==> config.mk <==
export PLATFORM = ihp-sg13g2
export DESIGN_NAME = sort4_seq_ctrl
export DESIGN_NICKNAME = d
export VERILOG_FILES = /design/src/rtl/sort4_seq_ctrl.sv
export SDC_FILE = /design/constraint.sdc
export NUM_CORES = 1
export LEC_CHECK = 0
export BUFFER_PORTS_ARGS = -buffer_cell sg13g2_buf_1
export CAP_MARGIN = 20
export CELL_PAD_IN_SITES_DETAIL_PLACEMENT = 0
export CELL_PAD_IN_SITES_GLOBAL_PLACEMENT = 1
export CORE_ASPECT_RATIO = 0.8
export CORE_MARGIN = 20
export CORE_UTILIZATION = 38
export DETAILED_ROUTE_END_ITERATION = 8
export PLACE_DENSITY_LB_ADDON = 0.1
export SYNTH_ARGS = -nofsm -noshare
export SYNTH_HDL_FRONTEND = slang
export SYNTH_SLANG_ARGS = --single-unit
==> constraint.sdc <==
create_clock -name clk -period 1.4 [get_ports clk]
set_input_delay 0.28 -clock clk [delete_from_list [all_inputs] [get_ports clk]]
set_output_delay 0.28 -clock clk [all_outputs]
set_load 0.05 [all_outputs]
==> src/rtl/sort4_seq_ctrl.sv <==
// Sequential 4-element sorter: one shared compare-exchange unit runs the network (0,2),(1,3),(0,1),(2,3),(1,2).
// Latency: 5 cycles from accept edge to out_valid; one bundle per 7 cycles with out_ready held high.
// Backpressure: DONE holds the result until out_ready; in_ready is high only in IDLE.
// Optional: define SORT4_SWAP_CNT_EN to add the 3-bit swap_cnt output.
module sort4_seq_ctrl #(
  parameter int W = 4
) (
  input  logic         clk,
  input  logic         rst_n,
  input  logic         in_valid,
  output logic         in_ready,
  input  logic [W-1:0] in_a,
  input  logic [W-1:0] in_b,
  input  logic [W-1:0] in_c,
  input  logic [W-1:0] in_d,
  output logic         out_valid,
  input  logic         out_ready,
  output logic [W-1:0] out_a,
  output logic [W-1:0] out_b,
  output logic [W-1:0] out_c,
  output logic [W-1:0] out_d,
`ifdef SORT4_SWAP_CNT_EN
  output logic [2:0]   swap_cnt,
`endif
  output logic         busy
);

  typedef enum logic [1:0] {
    IDLE = 2'd0,
    SORT = 2'd1,
    DONE = 2'd2
  } state_t;

  state_t       state_q, state_d;
  logic [2:0]   step_q, step_d;
  logic [W-1:0] r_q [4];
  logic [W-1:0] r_d [4];
  logic [1:0]   lo_idx, hi_idx;
  logic         do_swap;

  // Pair selection for the current network step; out-of-range steps behave as the last step
  always_comb begin
    lo_idx = 2'd1;
    hi_idx = 2'd2;
    case (step_q)
      3'd0: begin lo_idx = 2'd0; hi_idx = 2'd2; end
      3'd1: begin lo_idx = 2'd1; hi_idx = 2'd3; end
      3'd2: begin lo_idx = 2'd0; hi_idx = 2'd1; end
      3'd3: begin lo_idx = 2'd2; hi_idx = 2'd3; end
      default: begin lo_idx = 2'd1; hi_idx = 2'd2; end
    endcase
    // Strict compare: equal values stay in place
    do_swap = (state_q == SORT) && (r_q[lo_idx] > r_q[hi_idx]);
  end

  // Next-state, step and data-register update
  always_comb begin
    state_d = state_q;
    step_d  = step_q;
    r_d     = r_q;
    case (state_q)
      IDLE: begin
        if (in_valid) begin
          r_d[0]  = in_a;
          r_d[1]  = in_b;
          r_d[2]  = in_c;
          r_d[3]  = in_d;
          step_d  = 3'd0;
          state_d = SORT;
        end
      end
      SORT: begin
        if (do_swap) begin
          r_d[lo_idx] = r_q[hi_idx];
          r_d[hi_idx] = r_q[lo_idx];
        end
        if (step_q >= 3'd4) begin
          step_d  = 3'd0;
          state_d = DONE;
        end else begin
          step_d = step_q + 3'd1;
        end
      end
      DONE: begin
        if (out_ready) begin
          state_d = IDLE;
        end
      end
      default: begin
        state_d = IDLE;
        step_d  = 3'd0;
      end
    endcase
  end

  // State, step and data registers
  always_ff @(posedge clk or negedge rst_n) begin
    if (!rst_n) begin
      state_q <= IDLE;
      step_q  <= 3'd0;
      r_q[0]  <= '0;
      r_q[1]  <= '0;
      r_q[2]  <= '0;
      r_q[3]  <= '0;
    end else begin
      state_q <= state_d;
      step_q  <= step_d;
      r_q[0]  <= r_d[0];
      r_q[1]  <= r_d[1];
      r_q[2]  <= r_d[2];
      r_q[3]  <= r_d[3];
    end
  end

`ifdef SORT4_SWAP_CNT_EN
  logic [2:0] swap_cnt_q, swap_cnt_d;

  // Swap counter: cleared on accept, bumped on each exchanging SORT edge, held otherwise
  always_comb begin
    swap_cnt_d = swap_cnt_q;
    if (state_q == IDLE && in_valid) begin
      swap_cnt_d = 3'd0;
    end else if (do_swap) begin
      swap_cnt_d = swap_cnt_q + 3'd1;
    end
  end

  // Swap counter register
  always_ff @(posedge clk or negedge rst_n) begin
    if (!rst_n) begin
      swap_cnt_q <= 3'd0;
    end else begin
      swap_cnt_q <= swap_cnt_d;
    end
  end

  assign swap_cnt = swap_cnt_q;
`endif

  // Handshake and status outputs decoded purely from registered state
  assign in_ready  = (state_q == IDLE);
  assign busy      = (state_q == SORT);
  assign out_valid = (state_q == DONE);
  assign out_a     = r_q[0];
  assign out_b     = r_q[1];
  assign out_c     = r_q[2];
  assign out_d     = r_q[3];

endmodule

==> flow_metrics.env, run 1 <==
export IMPL_status="finished with violations"
export IMPL_violations="setup timing"
export IMPL_synth_area_mm2=0.00278
export IMPL_crit_family="compound AO/OA/AOI/OAI gates"
export IMPL_antenna_found_initial=0
export IMPL_drv_fanout=0
export IMPL_synth_area_mux_share=0.0522
export IMPL_min_period_over_period=1.09
export IMPL_synthToLayoutAreaGrowth_pct=34.1
export IMPL_tap_cells=0
export IMPL_dp_hpwl_um=6140
export IMPL_layout_setup_ws_ns=-0.126
export IMPL_cts_made_buffers=5
export IMPL_fillers=420
export IMPL_synth_top_cell_by_area="dfrbpq_1"
export IMPL_layout_nets=336
export IMPL_period_needed_ns=1.53
export IMPL_clk_pin_slew_ns=0.05
export IMPL_worstPathRequired_ns=1.45
export IMPL_cts_buffer_depth=2
export IMPL_cp_start_kind="flip-flop"
export IMPL_cts_tree="built"
export IMPL_vias=1886
export IMPL_wl_per_cell_um=24.0
export IMPL_cp_slowest_cell="dfrbpq_2"
export IMPL_setup_viol=16
export IMPL_hold_violations=0
export IMPL_core_area_mm2=0.00683
export IMPL_num_antenna_cells=0
export IMPL_path_max_fanout=7
export IMPL_synth_area_leaders="dfrbpq_1, a22oi_1, o21ai_1, mux2_1, nor2_1"
export IMPL_yosysMostFrequentCell="o21ai_1"
export IMPL_grt_pass1_wl_um=11900
export IMPL_drtIter0Drc=120
export IMPL_synth_nets=221
export IMPL_cpPeakStageDelay_ns=0.25
export IMPL_grt_overflow=0
export IMPL_ctsRootBufferMaster="buf_4"
export IMPL_worstPathArrival_ns=1.57
export IMPL_slew_headroom=0.904
export IMPL_critPathBufInv=3
export IMPL_first_pass_iters=4
export IMPL_synth_xor_area_frac=0
export IMPL_crit_path_end_kind="flip-flop"
export IMPL_die_area_mm2=0.0158
export IMPL_rows=19
export IMPL_drc=0
export IMPL_synthFlopType="dfrbpq_1"
export IMPL_netlist_top_cells_count="o21ai_1, a22oi_1, dfrbpq_1"
export IMPL_tightest_slew_ns=0.241
export IMPL_io_buffer_count=38
export IMPL_final_setup_tns_ns=-1.32
export IMPL_synth_compound_area_frac=0.247
export IMPL_skew_ns=0.00693
export IMPL_critPathKind="flip-flop to flip-flop"
export IMPL_r2r_slack_ns=-0.13
export IMPL_ys_ff_latch=21
export IMPL_first_global_vias=1871
export IMPL_top_level_ports=39
export IMPL_synth_avg_cell_area_um2=13.8
export IMPL_detail_route_antenna_nets=0
export IMPL_syn_inst=201
export IMPL_seq_area_frac_synth=0.370
export IMPL_clock_latency_ns=0.20
export IMPL_dieWidth_um=136
export IMPL_grt_usage=0.0666
export IMPL_start_util=0.407
export IMPL_synth_simple_area_share=0.259
export IMPL_layout_drive_gt1_share=0.139
export IMPL_rsz0062_at_grt="true"
export IMPL_drt_total_wl_um=7610
export IMPL_max_freq_mhz=655
export IMPL_synth_comb_area_leader="simple AND/OR/NAND/NOR gates"
export IMPL_yosysWarnings=1
export IMPL_grt_start_max_net_pins=9
export IMPL_hold_class="input port to flip-flop"
export IMPL_maxSlewViolCount=0
export IMPL_gp_congestion=0.501
export IMPL_synthDistinctLibCells=25
export IMPL_vias_per_cell=5.95
export IMPL_crit_chain="buf_8 -> nor2_2 -> a22oi_1 -> nand4_1 -> a21o_1 -> buf_1 -> a21oi_2 -> o21ai_1 -> buf_2 -> a221oi_1"
export IMPL_cts_sinks=21
export IMPL_htreeDepth=2
export IMPL_maxCapViolations=0
export IMPL_synth_top_area_share=0.370
export IMPL_fp_dieH_um=117
## timing repair
action | 4_1_cts | 5_1_grt
resized for setup | 9 | 4
setup buffers | 13 | 6
endpoints found under the setup margin | 17 | 17
hold buffers | 0 | 0
pin swaps | 14 | 13
## worst paths after layout
kind | from | end | depth (start not counted)
setup / recovery | step_q[0]$_DFFE_PN0P_ | out_d[0]$_DFFE_PN0P_ | 10
hold / removal | in_d[3] | out_d[3]$_DFFE_PN0P_ | 3
setup reg to reg | step_q[0]$_DFFE_PN0P_ | out_d[0]$_DFFE_PN0P_ | 10
hold reg to reg | state_q[1]$_DFFE_PN0P_ | state_q[0]$_DFFE_PN0P_ | 1
max in group asynchronous | rst_n | out_d[0]$_DFFE_PN0P_ | 2
min in group asynchronous | rst_n | out_b[3]$_DFFE_PN0P_ | 1
## worst reg2reg max path, stage delays in order (launching register included)
cell	delay, ns
dfrbpq_2	0.25
buf_8	0.10
nor2_2	0.05
a22oi_1	0.15
nand4_1	0.18
a21o_1	0.16
buf_1	0.08
a21oi_2	0.07
o21ai_1	0.10
buf_2	0.10
a221oi_1	0.15
## cell type report
class / instances / area (µm²) / area share
clock buffers: 5 / 72.6 / 0.0195
clock inverters: 3 / 16.3 / 0.00438
inverters: 16 / 88.9 / 0.0239
multi-input cells: 158 / 1570 / 0.421
flip-flops and latches: 21 / 1040 / 0.280
repair buffers: 114 / 938 / 0.252
## routing by layer
| metal | global-route usage | wire length, µm | vias to the layer above |
|---|---|---|---|
| Metal5 | 0 | 1 | - |
| Metal4 | 0 | 296 | 2 |
| Metal3 | 0.108 | 3420 | 71 |
| Metal2 | 0.164 | 3890 | 845 |
| Metal1 | - | - | 968 |
## cell usage in the layout, fill, tap and decap left out, types with 3 or more instances in the layout
cell type	netlist	routed
a221oi_1	5	5
buf_8	1	5
nor2b_1	9	9
dfrbpq_2	0	8
o21ai_1	24	24
buf_1	2	96
buf_4	2	6
nand2b_1	3	3
or2_1	3	3
nor2b_2	3	3
mux2_1	8	8
a22oi_1	23	23
dfrbpq_1	21	13
nor2_1	19	19
nand3_1	9	9
inv_1	16	18
a21o_1	5	5
nand2_1	18	18
and2_1	10	8
buf_2	0	12
a21oi_1	9	8
## sequential cells by signal, summed over array words and instances, names as in the netlist
register,cells
out_a,4
out_b,4
out_c,4
out_d,4
step_q,3
state_q,2
## per-stage QoR
stage	instances	util	setup slack [ns]	cell area [µm²]	hold slack, ns
after floorplan	201	-	0.00348	2790	0.244
final	317	0.546	-0.126	3730	0.263
after global routing	317	0.546	-0.237	3730	0.262
after detailed placement	291	0.504	-0.129	3440	0.272
after global placement	291	0.504	-0.118	3440	0.262
after CTS	312	0.538	-0.0895	3670	0.260
## cells by family (layout without fill, tap and decap cells)
logic type	after synthesis	after routing
AO/OA/AOI/OAI	66	66
buffers and inverters	22	138
flip-flops	21	21
multiplexers	8	8
AND/OR/NAND/NOR	84	84
Power of run 1 is not shown: default switching activity piles up to over one toggle a cycle in this logic, so the estimate is an artifact.
==> inputs of run 2 (changes only) <==
--- a/config.mk
+++ b/config.mk
@@ -11,9 +11,11 @@
 export CELL_PAD_IN_SITES_GLOBAL_PLACEMENT = 1
 export CORE_ASPECT_RATIO = 0.8
 export CORE_MARGIN = 20
-export CORE_UTILIZATION = 38
+export CORE_UTILIZATION = 39
+export CTS_BUF_LIST = sg13g2_buf_4 sg13g2_buf_8
 export DETAILED_ROUTE_END_ITERATION = 8
 export PLACE_DENSITY_LB_ADDON = 0.1
+export REMOVE_ABC_BUFFERS = 1
 export SYNTH_ARGS = -nofsm -noshare
 export SYNTH_HDL_FRONTEND = slang
 export SYNTH_SLANG_ARGS = --single-unit
==> run 2 against run 1 <==
  * The flow still finishes with violations (setup timing)
  * Wire length is 1.5% higher
  * Cell area down 0.97%
  * Flip-flop and latch count unchanged
  * Global-route usage grew 0.10 points
  * Clock skew fell by 0.00098 ns
  * Count of clock-buffer cells in the layout unchanged
  * Critical path depth up 1
  * First-iteration DRC count is 9.2% higher
  * Register-to-register slack gained 0.03 ns
  * Via count grew 1.1%
  * Hold slack improved by 0.0023 ns
  * Critical path type unchanged
  * Critical endpoint is now out_c[0]$_DFFE_PN0P_
==> flow_metrics.env, run 2 (same netlist as run 1, synthesis figures left out) <==
export IMPL_r2r_slack_ns=-0.1
export IMPL_hold_class="input port to flip-flop"
export IMPL_layout_commonest_cell="buf_1"
export IMPL_violations="setup timing"
export IMPL_path_max_fanout=5
export IMPL_crit_path_end_kind="flip-flop"
export IMPL_tightest_slew_ns=0.326
export IMPL_vias=1907
export IMPL_vias_per_cell=6.02
export IMPL_first_pass_iters=4
export IMPL_max_freq_mhz=668
export IMPL_drtIter0Drc=131
export IMPL_io_buffer_count=38
export IMPL_min_to="out_d[1]$_DFFE_PN0P_"
export IMPL_hp_start="in_d[1]"
export IMPL_cts_tree="built"
export IMPL_crit_family="buffers and inverters"
export IMPL_grt_overflow=0
export IMPL_metal2_length_um=3590
export IMPL_maxSlewViolCount=0
export IMPL_gp_congestion=0.512
export IMPL_cts_made_buffers=5
export IMPL_drv_fanout=0
export IMPL_ctsRootBufferMaster="buf_4"
export IMPL_worstPathRequired_ns=1.47
export IMPL_slew_headroom=0.870
export IMPL_top_level_ports=39
export IMPL_cp_start_kind="flip-flop"
export IMPL_start_util=0.411
export IMPL_cts_sinks=21
export IMPL_fp_dieH_um=116
export IMPL_cts_buffer_depth=2
export IMPL_wl_metal3_um=3750
export IMPL_layout_drive_gt1_share=0.120
export IMPL_dp_hpwl_um=6280
export IMPL_die_area_mm2=0.0155
export IMPL_drc=0
export IMPL_clock_latency_ns=0.19
export IMPL_first_global_vias=1870
export IMPL_clk_pin_slew_ns=0.05
export IMPL_htreeDepth=2
export IMPL_tap_cells=0
export IMPL_min_period_over_period=1.07
export IMPL_whs_ns=0.265
export IMPL_gr_usage_metal2=0.162
export IMPL_core_area_mm2=0.00676
export IMPL_cp_slowest_cell="dfrbpq_2"
export IMPL_fin_util=0.546
export IMPL_detail_route_antenna_nets=0
export IMPL_cpPeakStageDelay_ns=0.22
export IMPL_synthToLayoutAreaGrowth_pct=32.8
export IMPL_num_antenna_cells=0
export IMPL_place_ws_ns=-0.115
export IMPL_layout_common_cells="buf_1, o21ai_1, a22oi_1"
export IMPL_cpMostUsedCell="buf_8"
export IMPL_gr_usage_metal4=0
export IMPL_grt_pass1_wl_um=11900
export IMPL_r2r_cells=11
export IMPL_placed_area_mm2=0.00340
export IMPL_period_needed_ns=1.50
export IMPL_dr_wl_metal4_um=388
export IMPL_skew_ns=0.00595
export IMPL_grt_usage=0.0676
export IMPL_grt_busiest_layer="Metal2"
export IMPL_setup_viol=16
export IMPL_fin_area_mm2=0.00369
export IMPL_worstPathArrival_ns=1.57
export IMPL_wl_per_cell_um=24.4
export IMPL_rows=19
export IMPL_antenna_found_initial=0
export IMPL_use_metal3=0.113
export IMPL_critPathBufInv=4
export IMPL_layout_setup_ws_ns=-0.0968
export IMPL_grt_start_max_net_pins=9
export IMPL_status="finished with violations"
export IMPL_rsz0062_at_grt="true"
export IMPL_dieWidth_um=134
export IMPL_timing_rr_start="step_q[2]$_DFFE_PN0P_"
export IMPL_layout_nets=336
export IMPL_critPathKind="flip-flop to flip-flop"
export IMPL_crit_chain="buf_8 -> nor2_2 -> buf_1 -> a22oi_1 -> nand2_2 -> buf_8 -> nand2b_1 -> nand3_1 -> o21ai_1 -> buf_2 -> mux2_1"
export IMPL_maxCapViolations=0
export IMPL_r2r_end="out_c[0]$_DFFE_PN0P_"
export IMPL_drt_total_wl_um=7730
export IMPL_hold_path_depth=3
export IMPL_hold_violations=0
-- run 2: cell types whose count changed in the layout (fill, tap and decap cells not counted) --
cell and change:
dfrbpq_1 +5, dfrbpq_2 -5, buf_1 +2, buf_8 -2
buf_2 -1, buf_4 +1, nand2_1 -1, nand2_2 +1
nor2b_1 -1, nor2b_2 +1, nor3_1 +1, nor3_2 -1
-- run 2: routing by layer --
metal | part of all wire | up-vias
Metal4 | 0.050 | 0
Metal3 | 0.49 | 74
Metal2 | 0.46 | 865
Metal5 | 0 | -
Metal1 | - | 968
-- run 2: layout make-up --
| type | count | area (µm²) |
|---|---|---|
| fill | 417 | 3070 |
| multi-input combinational | 158 | 1570 |
| sequential | 21 | 1030 |
| timing repair buffer | 114 | 911 |
| inverter | 16 | 88.9 |
| clock buffer | 5 | 72.6 |
| clock inverter | 3 | 16.3 |
-- run 2: worst max path at each step --
stage / from / end / slack [ns] / cells after the start
floorplan: state_q[1]$_DFFE_PN0P_ / out_b[1]$_DFFE_PN0P_ / -0.34 / 6
global placement: step_q[2]$_DFFE_PN0P_ / out_b[1]$_DFFE_PN0P_ / -0.07 / 10
detailed placement: step_q[2]$_DFFE_PN0P_ / out_a[0]$_DFFE_PN0P_ / -0.12 / 11
CTS: step_q[2]$_DFFE_PN0P_ / out_c[0]$_DFFE_PN0P_ / -0.05 / 10
global route: step_q[2]$_DFFE_PN0P_ / out_b[2]$_DFFE_PN0P_ / -0.18 / 10
finish: step_q[2]$_DFFE_PN0P_ / out_c[0]$_DFFE_PN0P_ / -0.1 / 11
-- run 2: repair_timing --
| item | CTS | global route |
|---|---|---|
| setup buffers | 12 | 6 |
| hold buffers | 0 | 0 |
| setup endpoints to repair | 17 | 17 |
| pin swaps | 14 | 20 |
| resized for setup | 11 | 7 |
-- run 2: through the flow --
stage / setup TNS (ns) / cells
floorplan: -3.01 / 195
global placement: -0.777 / 292
detailed placement: -1.25 / 292
CTS: -0.437 / 312
global route: -2.53 / 317
finish: -1.12 / 317
-- run 2: tightest hold or removal path, stage by stage --
cell,delay (ns)
buf_1,0.05
nor2_1,0.06
a221oi_1,0.04
Power of run 2 is left out for the same reason.
==> inputs of run 3 (changes only) <==
--- a/config.mk
+++ b/config.mk
@@ -7,14 +7,12 @@
 export LEC_CHECK = 0
 export BUFFER_PORTS_ARGS = -buffer_cell sg13g2_buf_1
 export CAP_MARGIN = 20
-export CELL_PAD_IN_SITES_DETAIL_PLACEMENT = 0
-export CELL_PAD_IN_SITES_GLOBAL_PLACEMENT = 1
 export CORE_ASPECT_RATIO = 0.8
 export CORE_MARGIN = 20
-export CORE_UTILIZATION = 39
+export CORE_UTILIZATION = 51
 export CTS_BUF_LIST = sg13g2_buf_4 sg13g2_buf_8
 export DETAILED_ROUTE_END_ITERATION = 8
-export PLACE_DENSITY_LB_ADDON = 0.1
+export PLACE_DENSITY = 0.79
 export REMOVE_ABC_BUFFERS = 1
 export SYNTH_ARGS = -nofsm -noshare
 export SYNTH_HDL_FRONTEND = slang
==> run 3 against run 2 <==
  * Utilization up 18 points
  * Flip-flop and latch count unchanged
  * Clock skew down 0.0027 ns
  * Hold slack better by 0.0040 ns
  * The run still ends with setup timing unresolved
==> flow_metrics.env, run 3 (same netlist as run 1, synthesis figures left out) <==
export IMPL_timing_rr_start="step_q[2]$_DFFE_PN0P_"
export IMPL_grt_pass1_wl_um=11700
export IMPL_max_freq_mhz=669
export IMPL_clk_pin_slew_ns=0.04
export IMPL_cts_made_buffers=5
export IMPL_r2r_cells=9
export IMPL_path_max_fanout=5
export IMPL_fp_dieH_um=106
export IMPL_grt_overflow=0
export IMPL_layout_setup_ws_ns=-0.0952
export IMPL_die_area_mm2=0.0130
export IMPL_crit_chain="buf_8 -> nor2_2 -> a22oi_1 -> nand4_1 -> a21o_1 -> and3_2 -> o21ai_1 -> buf_2 -> mux2_1"
export IMPL_layout_common_cells="buf_1, o21ai_1, a22oi_1"
export IMPL_critPathBufInv=2
export IMPL_first_pass_iters=4
export IMPL_r2r_slack_ns=-0.1
export IMPL_cp_start_kind="flip-flop"
export IMPL_wl_per_cell_um=24.5
export IMPL_gp_congestion=0.532
export IMPL_drv_fanout=0
export IMPL_dp_hpwl_um=5840
export IMPL_layout_nets=329
export IMPL_drc=0
export IMPL_drt_total_wl_um=7590
export IMPL_slew_headroom=0.868
export IMPL_final_cell_count_no_fill=310
export IMPL_period_needed_ns=1.50
export IMPL_layout_commonest_cell="buf_1"
export IMPL_dieWidth_um=123
export IMPL_rsz0062_at_grt="true"
export IMPL_io_buffer_count=38
export IMPL_maxCapViolations=0
export IMPL_cp_slowest_cell="dfrbpq_2"
export IMPL_crit_path_end_kind="flip-flop"
export IMPL_tap_cells=0
export IMPL_crit_family="compound AO/OA/AOI/OAI gates"
export IMPL_dpl_cell_count=282
export IMPL_clock_latency_ns=0.19
export IMPL_setup_viol=16
export IMPL_maxSlewViolCount=0
export IMPL_fin_area_mm2=0.00360
export IMPL_cts_buffer_depth=2
export IMPL_first_global_vias=1886
export IMPL_final_setup_tns_ns=-0.949
export IMPL_worstPathArrival_ns=1.57
export IMPL_cpPeakStageDelay_ns=0.23
export IMPL_skew_ns=0.00325
export IMPL_core_area_mm2=0.00496
export IMPL_top_level_ports=39
export IMPL_detail_route_antenna_nets=0
export IMPL_vias_per_cell=6.22
export IMPL_fin_util=0.726
export IMPL_grt_usage=0.0790
export IMPL_htreeDepth=2
export IMPL_status="finished with violations"
export IMPL_violations="setup timing"
export IMPL_ctsRootBufferMaster="buf_4"
export IMPL_cts_hold_buffers=0
export IMPL_hp_start="state_q[1]$_DFFE_PN0P_"
export IMPL_hold_class="flip-flop to flip-flop"
export IMPL_synthToLayoutAreaGrowth_pct=29.6
export IMPL_hold_violations=0
export IMPL_antenna_found_initial=0
export IMPL_min_to="state_q[0]$_DFFE_PN0P_"
export IMPL_min_period_over_period=1.07
export IMPL_r2r_end="out_c[1]$_DFFE_PN0P_"
export IMPL_cts_tree="built"
export IMPL_worstPathRequired_ns=1.47
export IMPL_layout_drive_gt1_share=0.113
export IMPL_start_util=0.560
export IMPL_hold_path_depth=1
export IMPL_grt_start_max_net_pins=9
export IMPL_critPathLaunch="step_q[2]$_DFFE_PN0P_"
export IMPL_placed_area_mm2=0.00331
export IMPL_cts_sinks=21
export IMPL_num_antenna_cells=0
export IMPL_drtIter0Drc=184
export IMPL_tightest_slew_ns=0.332
export IMPL_vias=1927
export IMPL_critPathKind="flip-flop to flip-flop"
export IMPL_rows=16
-- run 3: changes by cell type in the layout (fill, tap and decap cells not counted) --
cell,change
buf_1,-7
buf_2,+2
buf_8,-2
inv_1,+1
inv_2,-1
nand2_1,+1
nand2_2,-1
nor2b_1,+1
nor2b_2,-1
-- run 3: worst max path at each step --
stage | endpoint | slack, ns | cells after the start
global route | out_c[1]$_DFFE_PN0P_ | -0.17 | 9
global placement | out_c[0]$_DFFE_PN0P_ | -0.11 | 9
CTS | out_c[1]$_DFFE_PN0P_ | -0.03 | 8
floorplan | out_b[1]$_DFFE_PN0P_ | -0.34 | 6
finish | out_c[1]$_DFFE_PN0P_ | -0.1 | 9
detailed placement | out_c[1]$_DFFE_PN0P_ | -0.11 | 9
-- run 3: timing repair --
| item | in CTS | in global routing |
|---|---|---|
| setup buffers | 10 | 10 |
| pin swaps | 11 | 16 |
| endpoints found under the hold margin | 0 | 0 |
| setup endpoints to repair | 16 | 17 |
| resized for setup | 6 | 7 |
| cloned | 0 | 0 |
-- run 3: area by class of cell --
cell class / instances / area, µm²
timing repair buffer: 107 / 831
clock inverter: 3 / 16.3
clock buffer: 5 / 72.6
multi-input combinational: 158 / 1560
fill: 236 / 1360
inverter: 16 / 87.1
sequential: 21 / 1030
-- run 3: worst register-to-register path, delay by kind of cell, from the launching register on --
kind / cells / stage delay, ns
compound gates: 3 / 0.39
buf+inv: 2 / 0.23
flops: 1 / 0.23
mux: 1 / 0.18
simple gates: 3 / 0.36
-- run 3: routing by layer --
metal	vias up	global-route usage	wire length (µm)	share of wire
Metal1	947	-	-	-
Metal2	857	0.191	3530	0.46
Metal3	119	0.133	3430	0.45
Metal4	4	0.000754	617	0.081
Metal5	-	0	16	0.0021
-- run 3: stage by stage --
| step | hold WS (ns) | setup slack (ns) |
|---|---|---|
| 3_3_place_gp | 0.260 | -0.109 |
| 2_1_floorplan | 0.244 | -0.337 |
| 6_report | 0.269 | -0.0952 |
| 4_1_cts | 0.264 | -0.0257 |
| 3_5_place_dp | 0.267 | -0.107 |
| 5_1_grt | 0.266 | -0.169 |
Power of run 3 is left out for the same reason.
